**src/rtl/ex_stage.sv**
```systemverilog
// Purpose : MIPS execute stage. ALU, beq resolution, HI/LO and an iterative multiplier feed the EX/MEM register.
// Latency : one negedge from the ID/EX inputs to the EX/MEM outputs; mult/multu take MUL_CYCLES edges after start.
// Backpr. : stall_out freezes IF/ID/ID-EX while a mult/multu/mfhi/mflo waits on a busy multiplier; EX/MEM gets bubbles.
//
// Ports:
//   clk, rst_n                 pipeline clock (negedge-updated state), async active-low reset
//   PC, Rt, Rd, imm16          instruction fields from ID/EX
//   busA, busB                 register operands
//   ExtOp..RegWr, ALUop, func  decoded control
//   flush                      turn the instruction in EX into a bubble
//   *_out                      EX/MEM register contents
//   busy                       multiplier running
//   stall_out                  combinational hold request for upstream registers
module ex_stage #(
  parameter int MUL_CYCLES = 32
) (
  input  logic        clk,
  input  logic        rst_n,
  input  logic [31:0] PC,
  input  logic [4:0]  Rt,
  input  logic [4:0]  Rd,
  input  logic [15:0] imm16,
  input  logic [31:0] busA,
  input  logic [31:0] busB,
  input  logic        ExtOp,
  input  logic        ALUSrc,
  input  logic        RegDst,
  input  logic        R_type,
  input  logic        MemWr,
  input  logic        Branch,
  input  logic        MemtoReg,
  input  logic        RegWr,
  input  logic [2:0]  ALUop,
  input  logic [5:0]  func,
  input  logic        flush,
  output logic [31:0] alu_result_out,
  output logic [31:0] store_data_out,
  output logic [4:0]  wr_reg_out,
  output logic [31:0] branch_target_out,
  output logic        branch_taken_out,
  output logic        MemWr_out,
  output logic        MemtoReg_out,
  output logic        RegWr_out,
  output logic        busy,
  output logic        stall_out
);

  localparam int CNT_W = (MUL_CYCLES > 1) ? $clog2(MUL_CYCLES) : 1;

  localparam logic [5:0] F_ADD  = 6'b100000, F_ADDU = 6'b100001;
  localparam logic [5:0] F_SUB  = 6'b100010, F_SUBU = 6'b100011;
  localparam logic [5:0] F_AND  = 6'b100100, F_OR   = 6'b100101;
  localparam logic [5:0] F_XOR  = 6'b100110, F_SLT  = 6'b101010;
  localparam logic [5:0] F_SLTU = 6'b101011;
  localparam logic [5:0] F_MULT = 6'b011000, F_MULTU = 6'b011001;
  localparam logic [5:0] F_MFHI = 6'b010000, F_MFLO  = 6'b010010;

  logic [31:0] hi_q, lo_q;
  logic [63:0] mcand_q, acc_q;
  logic [31:0] mplier_q;
  logic        mneg_q;
  logic [CNT_W-1:0] cnt_q;

  logic [31:0] ext, sext, b_op, alu_res, a_mag, b_mag;
  logic [63:0] acc_nxt, prod;
  logic        is_mul, is_hilo, mul_start, bubble, signed_mul;

  assign sext = {{16{imm16[15]}}, imm16};
  assign ext  = ExtOp ? sext : {16'b0, imm16};
  assign b_op = ALUSrc ? ext : busB;

  assign is_mul    = (func == F_MULT) || (func == F_MULTU);
  assign is_hilo   = is_mul || (func == F_MFHI) || (func == F_MFLO);
  assign stall_out = busy && R_type && is_hilo;

  // flush cancels a start; stall already implies busy, so no start then either.
  assign mul_start = !flush && !busy && R_type && is_mul;
  // mult/multu carries no register write of its own, so it always retires as a bubble.
  assign bubble    = flush || stall_out || (R_type && is_mul);

  // Signed multiply runs on magnitudes; the sign is applied to the 64-bit product at the end.
  assign signed_mul = (func == F_MULT);
  assign a_mag = (signed_mul && busA[31]) ? (~busA + 32'd1) : busA;
  assign b_mag = (signed_mul && busB[31]) ? (~busB + 32'd1) : busB;

  assign acc_nxt = acc_q + (mplier_q[0] ? mcand_q : 64'd0);
  assign prod    = mneg_q ? (~acc_nxt + 64'd1) : acc_nxt;

  always_comb begin
    alu_res = 32'd0;
    if (R_type) begin
      case (func)
        F_ADD, F_ADDU: alu_res = busA + b_op;
        F_SUB, F_SUBU: alu_res = busA - b_op;
        F_AND:         alu_res = busA & b_op;
        F_OR:          alu_res = busA | b_op;
        F_XOR:         alu_res = busA ^ b_op;
        F_SLT:         alu_res = {31'd0, $signed(busA) < $signed(b_op)};
        F_SLTU:        alu_res = {31'd0, busA < b_op};
        F_MFHI:        alu_res = hi_q;
        F_MFLO:        alu_res = lo_q;
        default:       alu_res = 32'd0;
      endcase
    end else begin
      case (ALUop)
        3'b000:  alu_res = busA + b_op;
        3'b001:  alu_res = busA - b_op;
        3'b010:  alu_res = busA | b_op;
        3'b011:  alu_res = busA & b_op;
        3'b100:  alu_res = {31'd0, $signed(busA) < $signed(b_op)};
        3'b101:  alu_res = {31'd0, busA < b_op};
        3'b110:  alu_res = {imm16, 16'b0};
        default: alu_res = busA ^ b_op;
      endcase
    end
  end

  // Multiplier and HI/LO.
  always_ff @(negedge clk or negedge rst_n) begin
    if (!rst_n) begin
      hi_q     <= 32'd0;
      lo_q     <= 32'd0;
      mcand_q  <= 64'd0;
      acc_q    <= 64'd0;
      mplier_q <= 32'd0;
      mneg_q   <= 1'b0;
      cnt_q    <= '0;
      busy     <= 1'b0;
    end else if (busy) begin
      acc_q    <= acc_nxt;
      mcand_q  <= mcand_q << 1;
      mplier_q <= mplier_q >> 1;
      cnt_q    <= cnt_q + 1'b1;
      if (cnt_q == CNT_W'(MUL_CYCLES - 1)) begin
        hi_q  <= prod[63:32];
        lo_q  <= prod[31:0];
        busy  <= 1'b0;
        cnt_q <= '0;
      end
    end else if (mul_start) begin
      mcand_q  <= {32'd0, a_mag};
      mplier_q <= b_mag;
      acc_q    <= 64'd0;
      mneg_q   <= signed_mul && (busA[31] ^ busB[31]);
      cnt_q    <= '0;
      busy     <= 1'b1;
    end
  end

  // EX/MEM register; data fields always load, control fields are zeroed on a bubble.
  always_ff @(negedge clk or negedge rst_n) begin
    if (!rst_n) begin
      alu_result_out    <= 32'd0;
      store_data_out    <= 32'd0;
      wr_reg_out        <= 5'd0;
      branch_target_out <= 32'd0;
      branch_taken_out  <= 1'b0;
      MemWr_out         <= 1'b0;
      MemtoReg_out      <= 1'b0;
      RegWr_out         <= 1'b0;
    end else begin
      alu_result_out    <= alu_res;
      store_data_out    <= busB;
      wr_reg_out        <= RegDst ? Rd : Rt;
      branch_target_out <= PC + 32'd4 + {sext[29:0], 2'b00};
      branch_taken_out  <= !bubble && Branch && (busA == busB);
      MemWr_out         <= !bubble && MemWr;
      MemtoReg_out      <= !bubble && MemtoReg;
      RegWr_out         <= !bubble && RegWr;
    end
  end

endmodule

```
**config.mk**
```make
export PLATFORM = ihp-sg13g2
export DESIGN_NAME = ex_stage
export DESIGN_NICKNAME = d
export VERILOG_FILES = /design/src/rtl/ex_stage.sv
export SDC_FILE = /design/constraint.sdc
export NUM_CORES = 1
export LEC_CHECK = 0
export BUFFER_PORTS_ARGS = -buffer_cell sg13g2_buf_2
export CAP_MARGIN = 25
export CORE_MARGIN = 20
export CORE_UTILIZATION = 60
export CTS_CLUSTER_DIAMETER = 100
export DETAILED_ROUTE_END_ITERATION = 8
export PLACE_DENSITY = 0.8
export SLEW_MARGIN = 20
export SYNTH_ARGS = -nofsm -noshare
export SYNTH_HDL_FRONTEND = slang
export SYNTH_SLANG_ARGS = --single-unit
```
**constraint.sdc**
```tcl
create_clock -name clk -period 4.92 [get_ports clk]
set_input_delay 0.492 -clock clk [delete_from_list [all_inputs] [get_ports clk]]
set_output_delay 0.492 -clock clk [all_outputs]
set_load 0.01 [all_outputs]
```
==> results of run 1 <==
-- per-stage QoR --
step / power [uW] / std cells / hold WS (ps) / TNS (ps)
after floorplan: 8580 / 4522 / 260 / -15580
after global placement: 9450 / 5034 / 269 / -28310
after detailed placement: 9580 / 5034 / 274 / -32510
after CTS: 12600 / 5588 / 267 / -10520
after global routing: 13700 / 5612 / 280 / -30880
final: 13100 / 5612 / 280 / -27790
-- power by group through the flow --
stage	logic, uW	registers, uW	clock network, uW
floorplan	3330	4950	292
global placement	3850	5310	292
detailed placement	3960	5330	292
CTS	4070	5320	3240
global route	4660	5410	3610
finish	4290	5350	3430
-- worst max-delay path by stage --
| stage | slack [ps] | end |
|---|---|---|
| 6_report | -1040 | branch_target_out[31] |
| 5_1_grt | -1040 | branch_target_out[31] |
| 4_1_cts | -600 | alu_result_out[31] |
| 3_5_place_dp | -1140 | alu_result_out[31] |
| 3_3_place_gp | -1020 | alu_result_out[31] |
| 2_1_floorplan | -820 | branch_target_out[31] |
-- worst max-delay path, cell delays in order --
cell and delay (ps):
buf_16 60, or2_1 130, a221oi_1 240, o21ai_1 140, a221oi_1 230, o21ai_1 160, o21ai_1 230, buf_1 130
nand3_1 110, o21ai_1 110, a21oi_2 120, o21ai_1 90, nand4_1 210, and3_2 190, nor2_2 110, nand3b_1 170
nor4_2 140, nor2b_2 150, nand3b_1 140, or3_1 170, o21ai_1 60, xor2_1 130
-- registers in the layout, summed over array words and instances, names as in the netlist --
register	cells
branch_taken_out	1
mneg_q	1
mcand_q	64
branch_target_out	32
hi_q	32
cnt_q	5
MemtoReg_out	1
wr_reg_out	5
mplier_q	32
MemWr_out	1
lo_q	32
alu_result_out	32
store_data_out	32
acc_q	64
busy	1
RegWr_out	1
-- routing by layer --
| layer | wire [um] | part of all wire (%) |
|---|---|---|
| Metal4 | 31900 | 18 |
| Metal2 | 74900 | 43 |
| Metal5 | 1140 | 0.65 |
| Metal3 | 67100 | 38 |
-- synthesized netlist by cell type --
master and number:
o21ai_1 639, buf_1 540, nand2_1 513, nor2_1 400, a21oi_1 349, dfrbpq_1 336, xnor2_1 283, nand3_1 168
xor2_1 155, inv_1 140, nor2b_1 107, nor3_1 103, and2_1 100, a22oi_1 99, a21o_1 84, a221oi_1 83
or2_1 78, nand2b_1 59, mux2_1 56, buf_2 50, nand4_1 45, nor4_1 29, and4_1 17, nand3b_1 16
and3_1 15, buf_4 13, or3_1 11, buf_8 10, or4_1 8, and3_2 5, nor4_2 5, a21oi_2 4
inv_2 1, nor3_2 1
-- cell type report --
cell class | count | share of cell area [%]
Clock buffer | 58 | 3.91
Inverter | 140 | 1.14
Clock inverter | 338 | 2.74
Timing Repair Buffer | 1308 | 16.6
Sequential cell | 336 | 24.5
Multi-Input combinational cell | 3432 | 51.1
-- cell usage in the layout (no fill, tap or decap), types with 16 or more instances in the layout --
cell type,n
nand2b_1,59
o21ai_1,639
nand3_1,168
buf_2,333
inv_1,474
a21o_1,83
xnor2_1,283
nand4_1,45
and4_1,17
a22oi_1,99
a221oi_1,83
nand2_1,491
nor2_2,31
and2_1,96
buf_1,915
nand2_2,22
buf_16,68
a21oi_1,321
nor2_1,369
xor2_1,155
buf_8,34
mux2_1,47
or2_1,78
nand3b_1,16
buf_4,16
dfrbpq_1,335
nor2b_1,105
nor4_1,23
nor3_1,89
a21oi_2,32
-- timing repair --
item | 4_1_cts | 5_1_grt
endpoints found under the setup margin | 46 | 66
setup buffers | 174 | 149
pin swaps | 97 | 119
resized for setup | 87 | 129
-- cell families (layout without fill, tap and decap cells) --
group | Yosys count | in the layout | synth area share (%)
AO/OA/AOI/OAI | 1258 | 1258 | 22.1
XOR/XNOR | 438 | 438 | 11.4
buffers and inverters | 754 | 1844 | 9.96
flip-flops | 336 | 336 | 29.5
multiplexers | 56 | 56 | 1.82
AND/OR/NAND/NOR | 1680 | 1680 | 25.2
==> summary.txt, run 1 <==
GLOBAL ROUTING
----------------------------------------------------------------------------------
First-pass GRT wire length                                              248,000 um
Global route overflow                                                            0
Metal3 Use GR                                                                24.5%
Metal4 global-route usage                                                    5.12%
Layer carrying the most global-route usage                                  Metal2
Initial antenna violation count                                                  0
Metal2 usage in global routing                                               43.2%
Maximum number of pins on one net before global-route repair                     9
Vias in the first global route                                              34,519
Total Routing Usage GR                                                       17.7%

FINISH
----------------------------------------------------------------------------------
Final cell area excluding filler cells                                0.0672 sq mm
Relative area change from synthesis to final layout                          20.4%
Fill cell instance count of the final layout                                 4,098
Share of final-layout standard cells stronger than drive strength 1          10.5%
Nets@finish                                                                  5,748
Flip-flop and latch area                                              0.0165 sq mm
Area of combinational cells with multiple inputs                      0.0344 sq mm
Fin util                                                                     72.9%
Diodes inserted                                                                  0

SYNTHESIS
----------------------------------------------------------------------------------
Warning count from the yosys run                                                 1
Top post-synthesis cells by area                                      dfrbpq_1 (29%), o21ai_1 (10%), xnor2_1 (7.4%), buf_1 (7.0%), nand2_1 (6.7%)
Synth cell types                                                                34
Area of the mapped netlist                                            0.0559 sq mm
Net count of the mapped netlist                                              4,664
Sequential element share of the synthesized area                             29.5%
Post-synthesis area per instance                                        12.4 sq um
Synth Register Bits                                                            336
Area share of the largest cell type after synthesis                          29.5%
Cell taking the most area after synthesis                                 dfrbpq_1
Instance count of the mapped netlist                                         4,522

WORST HOLD PATH
----------------------------------------------------------------------------------
Cell depth of the worst hold path                                                2
Beginning of the worst hold path                                      mplier_q[23]
Kind of path behind the tightest hold check                             reg -> reg
Worst-case hold path end point                                        mplier_q[22]

POWER
----------------------------------------------------------------------------------
Reported net switching power                                               4670 uW
IR Drop Worst-Case VDD                                                   0.00655 V
Net switching share of the total power                                       35.8%
Leakage                                                                    2.04 uW
Clock group share of total power                                             26.3%
Total power divided by cell area                                       194 mW/mm^2
Internal power of the cells                                                8390 uW
Seq pwr share                                                                40.9%
Combinational power share                                                    32.8%

STA
----------------------------------------------------------------------------------
Relative slew slack                                                          79.4%
Final number of hold-violating endpoints                                         0
Number of setup violations in the final report                                  59
Setup slack after layout                                                  -1040 ps
Transition time of the tightest slew-check pin                              518 ps
Number of max-fanout violations in the final report                              0
Unrepaired setup endpoints after global routing                                yes
Fin. max-slew vios                                                               0
Worst clock skew                                                           60.2 ps

ROUTE
----------------------------------------------------------------------------------
Drt initial violations                                                       4,282
Average vias per placed instance                                              6.89
Final wirelength                                                        175,000 um
Antenna-violating nets left                                                      0
Number of vias in the routed layout                                         38,670
Routed len/inst                                                            31.2 um
1st-pass router iterations                                                       5
DRC violations left                                                              0

SETUP PATH
----------------------------------------------------------------------------------
Startpoint Class                                                        input port
Sort of element at the end of the critical path                           register
Signal arrival time at the worst endpoint                                  3720 ps
Logic depth of the worst register-to-register path                              23
Reg-to-Reg Start                                                       mplier_q[0]
Origin of the worst setup path                                            imm16[0]
Data required time at the worst endpoint                                   2670 ps
R2R Setup Slk                                                               400 ps
Worst Path Class, Setup                                                  in -> reg
Crit Path Max Fanout                                                             3
Worst r2r dst                                                             hi_q[31]

CLOCK NETWORK
----------------------------------------------------------------------------------
Cts bufs inserted                                                               52
TritonCTS clock tree                                                         built
Hold buffer count at cts                                                         0
# H-tree levels                                                                  3
Clock root cell                                                             buf_16
Reg clk slew, reported paths                                                 40 ps
Source-to-sink clock delay at the later pin of the worst-skew pair          370 ps
Bufs on Longest Clock Path                                                       3
Sink count of the clock tree                                                   336

FLOORPLAN
----------------------------------------------------------------------------------
Top-level I/O count                                                            249
Die boundary width                                                          345 um
Die footprint                                                          0.119 sq mm
Tap cell count                                                                   0
Area of the core                                                      0.0922 sq mm
Initial Util                                                                 60.6%
# rows                                                                          80
Chip height                                                                 345 um

RUN
----------------------------------------------------------------------------------
Maxcap violations                                                                0

PLACE
----------------------------------------------------------------------------------
HPWL Detailed                                                           119,000 um
Setup slack after placement                                               -1140 ps
Final GP Congestion                                                          0.524
Dpl cell area                                                         0.0602 sq mm
Quantity of I/O buffers inserted on ports                                      248

OUTCOME
----------------------------------------------------------------------------------
Outcome                                                               complete, but fails checks
Violations in the final reports                                       setup timing

Power figures use the tool's default switching activity.
==> run 2, diff against run 1 <==
--- a/config.mk
+++ b/config.mk
@@ -11,8 +11,9 @@
 export CORE_UTILIZATION = 60
 export CTS_CLUSTER_DIAMETER = 100
 export DETAILED_ROUTE_END_ITERATION = 8
+export GPL_TIMING_DRIVEN = 0
 export PLACE_DENSITY = 0.8
-export SLEW_MARGIN = 20
+export SLEW_MARGIN = 25
 export SYNTH_ARGS = -nofsm -noshare
 export SYNTH_HDL_FRONTEND = slang
 export SYNTH_SLANG_ARGS = --single-unit
==> run 2 against run 1 <==
  * The flow still finishes with violations (setup timing)
  * Critical path depth increased by 9
  * Clock-buffer cell count up 1
  * Non-clock buffer count rose by 225
  * Die area unchanged
  * Design area rose by 4.3%
  * Sequential share of layout area fell by 1.0 points
  * Final cell count rose by 4.0%
  * Combinational power is 32% higher
  * Clock power about the same
  * Routed wire length increased by 16%
  * Sequential cell count did not move
==> summary.txt, run 2 (same netlist as run 1, synthesis figures left out) <==
SETUP PATH
----------------------------------------------------------------------------------
Startpoint Class                                                        input port
Crit Path Max Fanout                                                             7
R2R Setup Slk                                                               190 ps
Crit-path max cell delay                                                    260 ps
Crit-path slowest cell                                                    a221oi_1
Data required time at the worst endpoint                                   2610 ps
Logic depth of the worst register-to-register path                              27
Buffer and inverter count on the worst path                                     13
Signal arrival time at the worst endpoint                                  3870 ps
Worst r2r dst                                                             hi_q[31]
Sort of element at the end of the critical path                           register
Reg-to-Reg Start                                                       mplier_q[0]
Critical path's most frequent cell                                          buf_16
Worst Path Class, Setup                                                  in -> reg
Dominant delay contributor by cell family on the critical path        buffers and inverters

CLOCK NETWORK
----------------------------------------------------------------------------------
Sink count of the clock tree                                                   336
TritonCTS clock tree                                                         built
Hold buffer count at cts                                                         0
Bufs on Longest Clock Path                                                       3
Cts bufs inserted                                                               53
Clock root cell                                                             buf_16
# H-tree levels                                                                  3
Source-to-sink clock delay at the later pin of the worst-skew pair          360 ps
Reg clk slew, reported paths                                                 70 ps

FINISH
----------------------------------------------------------------------------------
Fin util                                                                     76.1%
Biggest registers after layout                                        acc_q: 64 flops, mcand_q: 64 flops
Nets@finish                                                                  5,974
Relative area change from synthesis to final layout                          25.5%
Most common cell after layout, fill and taps aside                           buf_1
Diodes inserted                                                                  0
Commonest non-fill, non-tap cells in the layout                       buf_1 (1,100), o21ai_1 (639), nand2_1 (490), inv_1 (474), nor2_1 (350)
Count of non-filler cells in the finished layout                             5,839
Fill cell instance count of the final layout                                 4,068
Final cell area excluding filler cells                                0.0701 sq mm
Share of final-layout standard cells stronger than drive strength 1          11.6%

ROUTE
----------------------------------------------------------------------------------
Number of vias in the routed layout                                         41,232
Routed len/inst                                                            34.7 um
Drt initial violations                                                       4,788
DRC violations left                                                              0
Antenna-violating nets left                                                      0
Final wirelength                                                        203,000 um
Average vias per placed instance                                              7.06
1st-pass router iterations                                                       7

WORST HOLD PATH
----------------------------------------------------------------------------------
Cell depth of the worst hold path                                                2
Kind of path behind the tightest hold check                             reg -> reg
Worst-case hold path end point                                            lo_q[23]
Beginning of the worst hold path                                          lo_q[23]

FLOORPLAN
----------------------------------------------------------------------------------
Top-level I/O count                                                            249
Die boundary width                                                          345 um
# rows                                                                          80
Die footprint                                                          0.119 sq mm
Area of the core                                                      0.0922 sq mm
Initial Util                                                                 60.6%
Tap cell count                                                                   0
Chip height                                                                 345 um

POWER
----------------------------------------------------------------------------------
Total power divided by cell area                                       201 mW/mm^2
Leakage                                                                    1.88 uW
IR Drop Worst-Case VDD                                                   0.00777 V

GLOBAL ROUTING
----------------------------------------------------------------------------------
First-pass GRT wire length                                              286,000 um
Global route overflow                                                            0
Initial antenna violation count                                                  0
Vias in the first global route                                              36,793
Total Routing Usage GR                                                       21.2%
Maximum number of pins on one net before global-route repair                     9

STA
----------------------------------------------------------------------------------
Setup slack after layout                                                  -1260 ps
Number of setup violations in the final report                                  60
Transition time of the tightest slew-check pin                              479 ps
Number of max-fanout violations in the final report                              0
Unrepaired setup endpoints after global routing                                yes
Relative slew slack                                                          80.9%
Worst clock skew                                                           39.3 ps
Worst hold margin                                                           283 ps
Final number of hold-violating endpoints                                         0
Fin. max-slew vios                                                               0

PLACE
----------------------------------------------------------------------------------
Setup slack after placement                                               -2840 ps
Dpl cell area                                                         0.0609 sq mm
Quantity of I/O buffers inserted on ports                                      187
HPWL Detailed                                                           145,000 um
Number of placed instances, taps included                                    5,081
Final GP Congestion                                                          0.579

OUTCOME
----------------------------------------------------------------------------------
Violations in the final reports                                       setup timing
Outcome                                                               complete, but fails checks

RUN
----------------------------------------------------------------------------------
Maxcap violations                                                                0

run 2: cell count changes in the layout (fill, tap and decap cells not counted), moves of 10 or more:
cell	before	now
buf_8	34	65
a21oi_1	321	309
nor2_2	31	50
nor2_1	369	350
buf_4	16	40
buf_1	915	1100
a21oi_2	32	44
buf_16	68	78
buf_2	333	309
run 2: worst max-delay path by stage:
stage,cells past startpoint,startpoint,endpoint
2_1_floorplan,24,imm16[0],branch_target_out[31]
3_3_place_gp,1,rst_n,alu_result_out[12]
3_5_place_dp,41,mplier_q[0],hi_q[31]
4_1_cts,28,ALUSrc,alu_result_out[30]
5_1_grt,31,ALUSrc,alu_result_out[29]
6_report,31,ALUSrc,alu_result_out[29]
run 2: final cells by class:
cell class	instances	area [sq um]	area share (%)
multi-input cells	3432	34600	49.4
flip-flops and latches	336	16500	23.5
repair buffers	954	8710	12.4
plain buffers	579	5080	7.24
clock buffers	59	2650	3.78
clock inverters	339	1850	2.64
inverters	140	767	1.09
run 2: per-layer routing:
layer | wire length (um) | up-vias | GRT usage, %
Metal1 | - | 18073 | -
Metal2 | 81800 | 18740 | 50.4
Metal3 | 75000 | 4110 | 28.0
Metal4 | 43100 | 309 | 8.95
Metal5 | 2690 | - | 0.568
run 2: report_power, final:
part           internal (uW)  switching (uW)  total [uW]
registers               4780             218        5000
clock network           1950            1450        3400
logic                   2170            3490        5660
run 2: repair_timing:
action	CTS	global route
cloned	0	0
endpoints found under the setup margin	166	120
resized for setup	208	198
pin swaps	127	149
setup buffers	455	149
run 2: per-stage QoR:
stage | power (uW) | setup TNS, ps
floorplan | 8580 | -15580
global placement | 9860 | -823260
global route | 14700 | -36010
detailed placement | 10200 | -209610
CTS | 13500 | -21900
finish | 14100 | -32120
run 2: worst min-delay path, cell delays in order, from the launching register on:
cell	delay (ps)
dfrbpq_1	170
nand2_1	40
o21ai_1	40
==> run 3, diff against run 2 <==
--- a/config.mk
+++ b/config.mk
@@ -7,12 +7,14 @@
 export LEC_CHECK = 0
 export BUFFER_PORTS_ARGS = -buffer_cell sg13g2_buf_2
 export CAP_MARGIN = 25
-export CORE_MARGIN = 20
-export CORE_UTILIZATION = 60
+export CELL_PAD_IN_SITES_DETAIL_PLACEMENT = 2
+export CELL_PAD_IN_SITES_GLOBAL_PLACEMENT = 2
+export CORE_MARGIN = 25
+export CORE_UTILIZATION = 39
 export CTS_CLUSTER_DIAMETER = 100
 export DETAILED_ROUTE_END_ITERATION = 8
 export GPL_TIMING_DRIVEN = 0
-export PLACE_DENSITY = 0.8
+export PLACE_DENSITY_LB_ADDON = 0.1
 export SLEW_MARGIN = 25
 export SYNTH_ARGS = -nofsm -noshare
 export SYNTH_HDL_FRONTEND = slang
==> run 3 against run 2 <==
  * The flow still finishes with violations (setup timing)
  * Critical path depth stayed put
  * Die area rose by 54%
  * Worst setup slack worse by 480 ps
  * Non-clock buffer count is 39 higher
  * Combinational power is 11% higher
  * Critical path type unchanged
==> summary.txt, run 3 (same netlist as run 1, synthesis figures left out) <==
OUTCOME
----------------------------------------------------------------------------------
Outcome                                                               complete, but fails checks
Violations in the final reports                                       setup timing

GLOBAL ROUTING
----------------------------------------------------------------------------------
Maximum number of pins on one net before global-route repair                    11
Total Routing Usage GR                                                       19.3%
Initial antenna violation count                                                  6
Vias in the first global route                                              41,646
Global route overflow                                                            0
First-pass GRT wire length                                              390,000 um

FINISH
----------------------------------------------------------------------------------
Count of non-filler cells in the finished layout                             5,887
Nets@finish                                                                  6,017
Fill cell instance count of the final layout                                 9,544
Commonest non-fill, non-tap cells in the layout                       buf_1 (1,104), o21ai_1 (639), nand2_1 (475), inv_1 (471), nor2_1 (342)
Relative area change from synthesis to final layout                          27.3%
Diodes inserted                                                                  0
Biggest registers after layout                                        acc_q: 64 flops, mcand_q: 64 flops
Share of final-layout standard cells stronger than drive strength 1          12.9%
Most common cell after layout, fill and taps aside                           buf_1

SETUP PATH
----------------------------------------------------------------------------------
Worst r2r dst                                                             hi_q[29]
R2R Setup Slk                                                                20 ps
Dominant delay contributor by cell family on the critical path        compound AO/OA/AOI/OAI gates
Signal arrival time at the worst endpoint                                  4380 ps
Crit-path max cell delay                                                    380 ps
Crit-path slowest cell                                                      nor2_1
Critical path depth                                                             31
Logic depth of the worst register-to-register path                              41
Buffer and inverter count on the worst path                                     13
Worst Path Class, Setup                                                  in -> reg
Sort of element at the end of the critical path                           register
Data required time at the worst endpoint                                   2630 ps
Reg-to-Reg Start                                                       mplier_q[0]
Startpoint Class                                                        input port
Crit Path Max Fanout                                                             8
Origin of the worst setup path                                              ALUSrc
Endpoint of the most critical setup path                              alu_result_out[31]

POWER
----------------------------------------------------------------------------------
Reported net switching power                                               6030 uW
Total power draw                                                         15,100 uW
Total power divided by cell area                                       212 mW/mm^2
Net switching share of the total power                                       40.0%
Seq pwr share                                                                33.4%
Combinational power share                                                    41.6%
IR Drop Worst-Case VDD                                                   0.00672 V
Leakage                                                                    4.70 uW
Internal power of the cells                                                9040 uW
Clock group share of total power                                             25.0%

RUN
----------------------------------------------------------------------------------
Maxcap violations                                                                0

STA
----------------------------------------------------------------------------------
Relative slew slack                                                          76.9%
Number of setup violations in the final report                                  80
Number of max-fanout violations in the final report                              0
Final number of hold-violating endpoints                                         0
Fin. max-slew vios                                                               0
Worst clock skew                                                           69.6 ps
Unrepaired setup endpoints after global routing                                yes
Transition time of the tightest slew-check pin                              579 ps
Setup slack after layout                                                  -1740 ps
Setup TNS                                                               -57,820 ps

CLOCK NETWORK
----------------------------------------------------------------------------------
Cts bufs inserted                                                               57
Hold buffer count at cts                                                         0
Bufs on Longest Clock Path                                                       3
Sink count of the clock tree                                                   336
Source-to-sink clock delay at the later pin of the worst-skew pair          400 ps
Reg clk slew, reported paths                                                 50 ps
# H-tree levels                                                                  3
Clock root cell                                                             buf_16
TritonCTS clock tree                                                         built

FLOORPLAN
----------------------------------------------------------------------------------
Area of the core                                                       0.141 sq mm
Top-level I/O count                                                            249
Die boundary width                                                          428 um
Chip height                                                                 428 um
Initial Util                                                                 39.5%
Tap cell count                                                                   0
Die footprint                                                          0.184 sq mm
# rows                                                                          99

ROUTE
----------------------------------------------------------------------------------
Metal4 Routed Length                                                     43,600 um
Drt initial violations                                                       4,822
Antenna-violating nets left                                                      0
Final wirelength                                                        286,000 um
Routed len/inst                                                            48.6 um
Metal2 wire length                                                      135,000 um
Average vias per placed instance                                              7.33
Number of vias in the routed layout                                         43,145
Metal3 Routed Length                                                    106,000 um
1st-pass router iterations                                                       6
DRC violations left                                                              0

WORST HOLD PATH
----------------------------------------------------------------------------------
Kind of path behind the tightest hold check                             reg -> reg
Cell depth of the worst hold path                                                2

PLACE
----------------------------------------------------------------------------------
Number of placed instances, taps included                                    5,076
Final GP Congestion                                                          0.561
Quantity of I/O buffers inserted on ports                                      187
HPWL Detailed                                                           187,000 um

## run 3: stage by stage
stage	worst slack, ps	utilization, %	hold WS [ps]	cell area, sq um
final	-1740	50.3	285	71100
after global routing	-1780	50.3	299	71100
after CTS	-1150	50.2	274	71000
after detailed placement	-3850	43.1	276	60900
after global placement	-3000	41.2	271	58200
after floorplan	-818	-	260	56500
## run 3: how the worst min path moves through the flow
stage | from | end | slack [ps]
floorplan | hi_q[22] | hi_q[22] | 260
global placement | lo_q[6] | lo_q[6] | 270
detailed placement | lo_q[10] | lo_q[10] | 280
CTS | mplier_q[14] | mplier_q[13] | 270
global route | mplier_q[16] | mplier_q[15] | 300
finish | hi_q[3] | hi_q[3] | 280
## run 3: power by group through the flow
stage,Clock (uW),Combinational [uW],Sequential (uW)
2_1_floorplan,292,3330,4950
3_3_place_gp,292,4850,5050
3_5_place_dp,292,5340,5010
4_1_cts,3510,5850,5000
5_1_grt,3950,6690,5060
6_report,3770,6270,5030
## run 3: layer usage
| metal | vias up | track usage (%) | share of wire [%] |
|---|---|---|---|
| Metal2 | 21363 | 47.3 | 47 |
| Metal3 | 3412 | 25.5 | 37 |
| Metal4 | 207 | 7.28 | 15 |
| Metal5 | - | 0.0480 | 0.52 |
| Metal1 | 18163 | - | - |
## run 3: tightest hold or removal path: stages (launching register included)
cell and delay (ps):
dfrbpq_1 180, nand2_1 40, o21ai_1 40
## run 3: timing repair
item,in CTS,in global routing
gates cloned,0,0
setup buffers,563,130
resized for setup,331,181
pin swaps,172,154
setup endpoints to repair,205,110
## run 3: cell type report
cell class                 instances  area (sq um)  area share, %
buffer                           576          5190           7.29
clock buffer                      63          2790           3.93
clock inverter                   344          1900           2.67
inverter                         140           786           1.10
multi-input combinational       3432         34800           48.9
sequential                       336         16500           23.1
timing repair buffer             996          9250           13.0
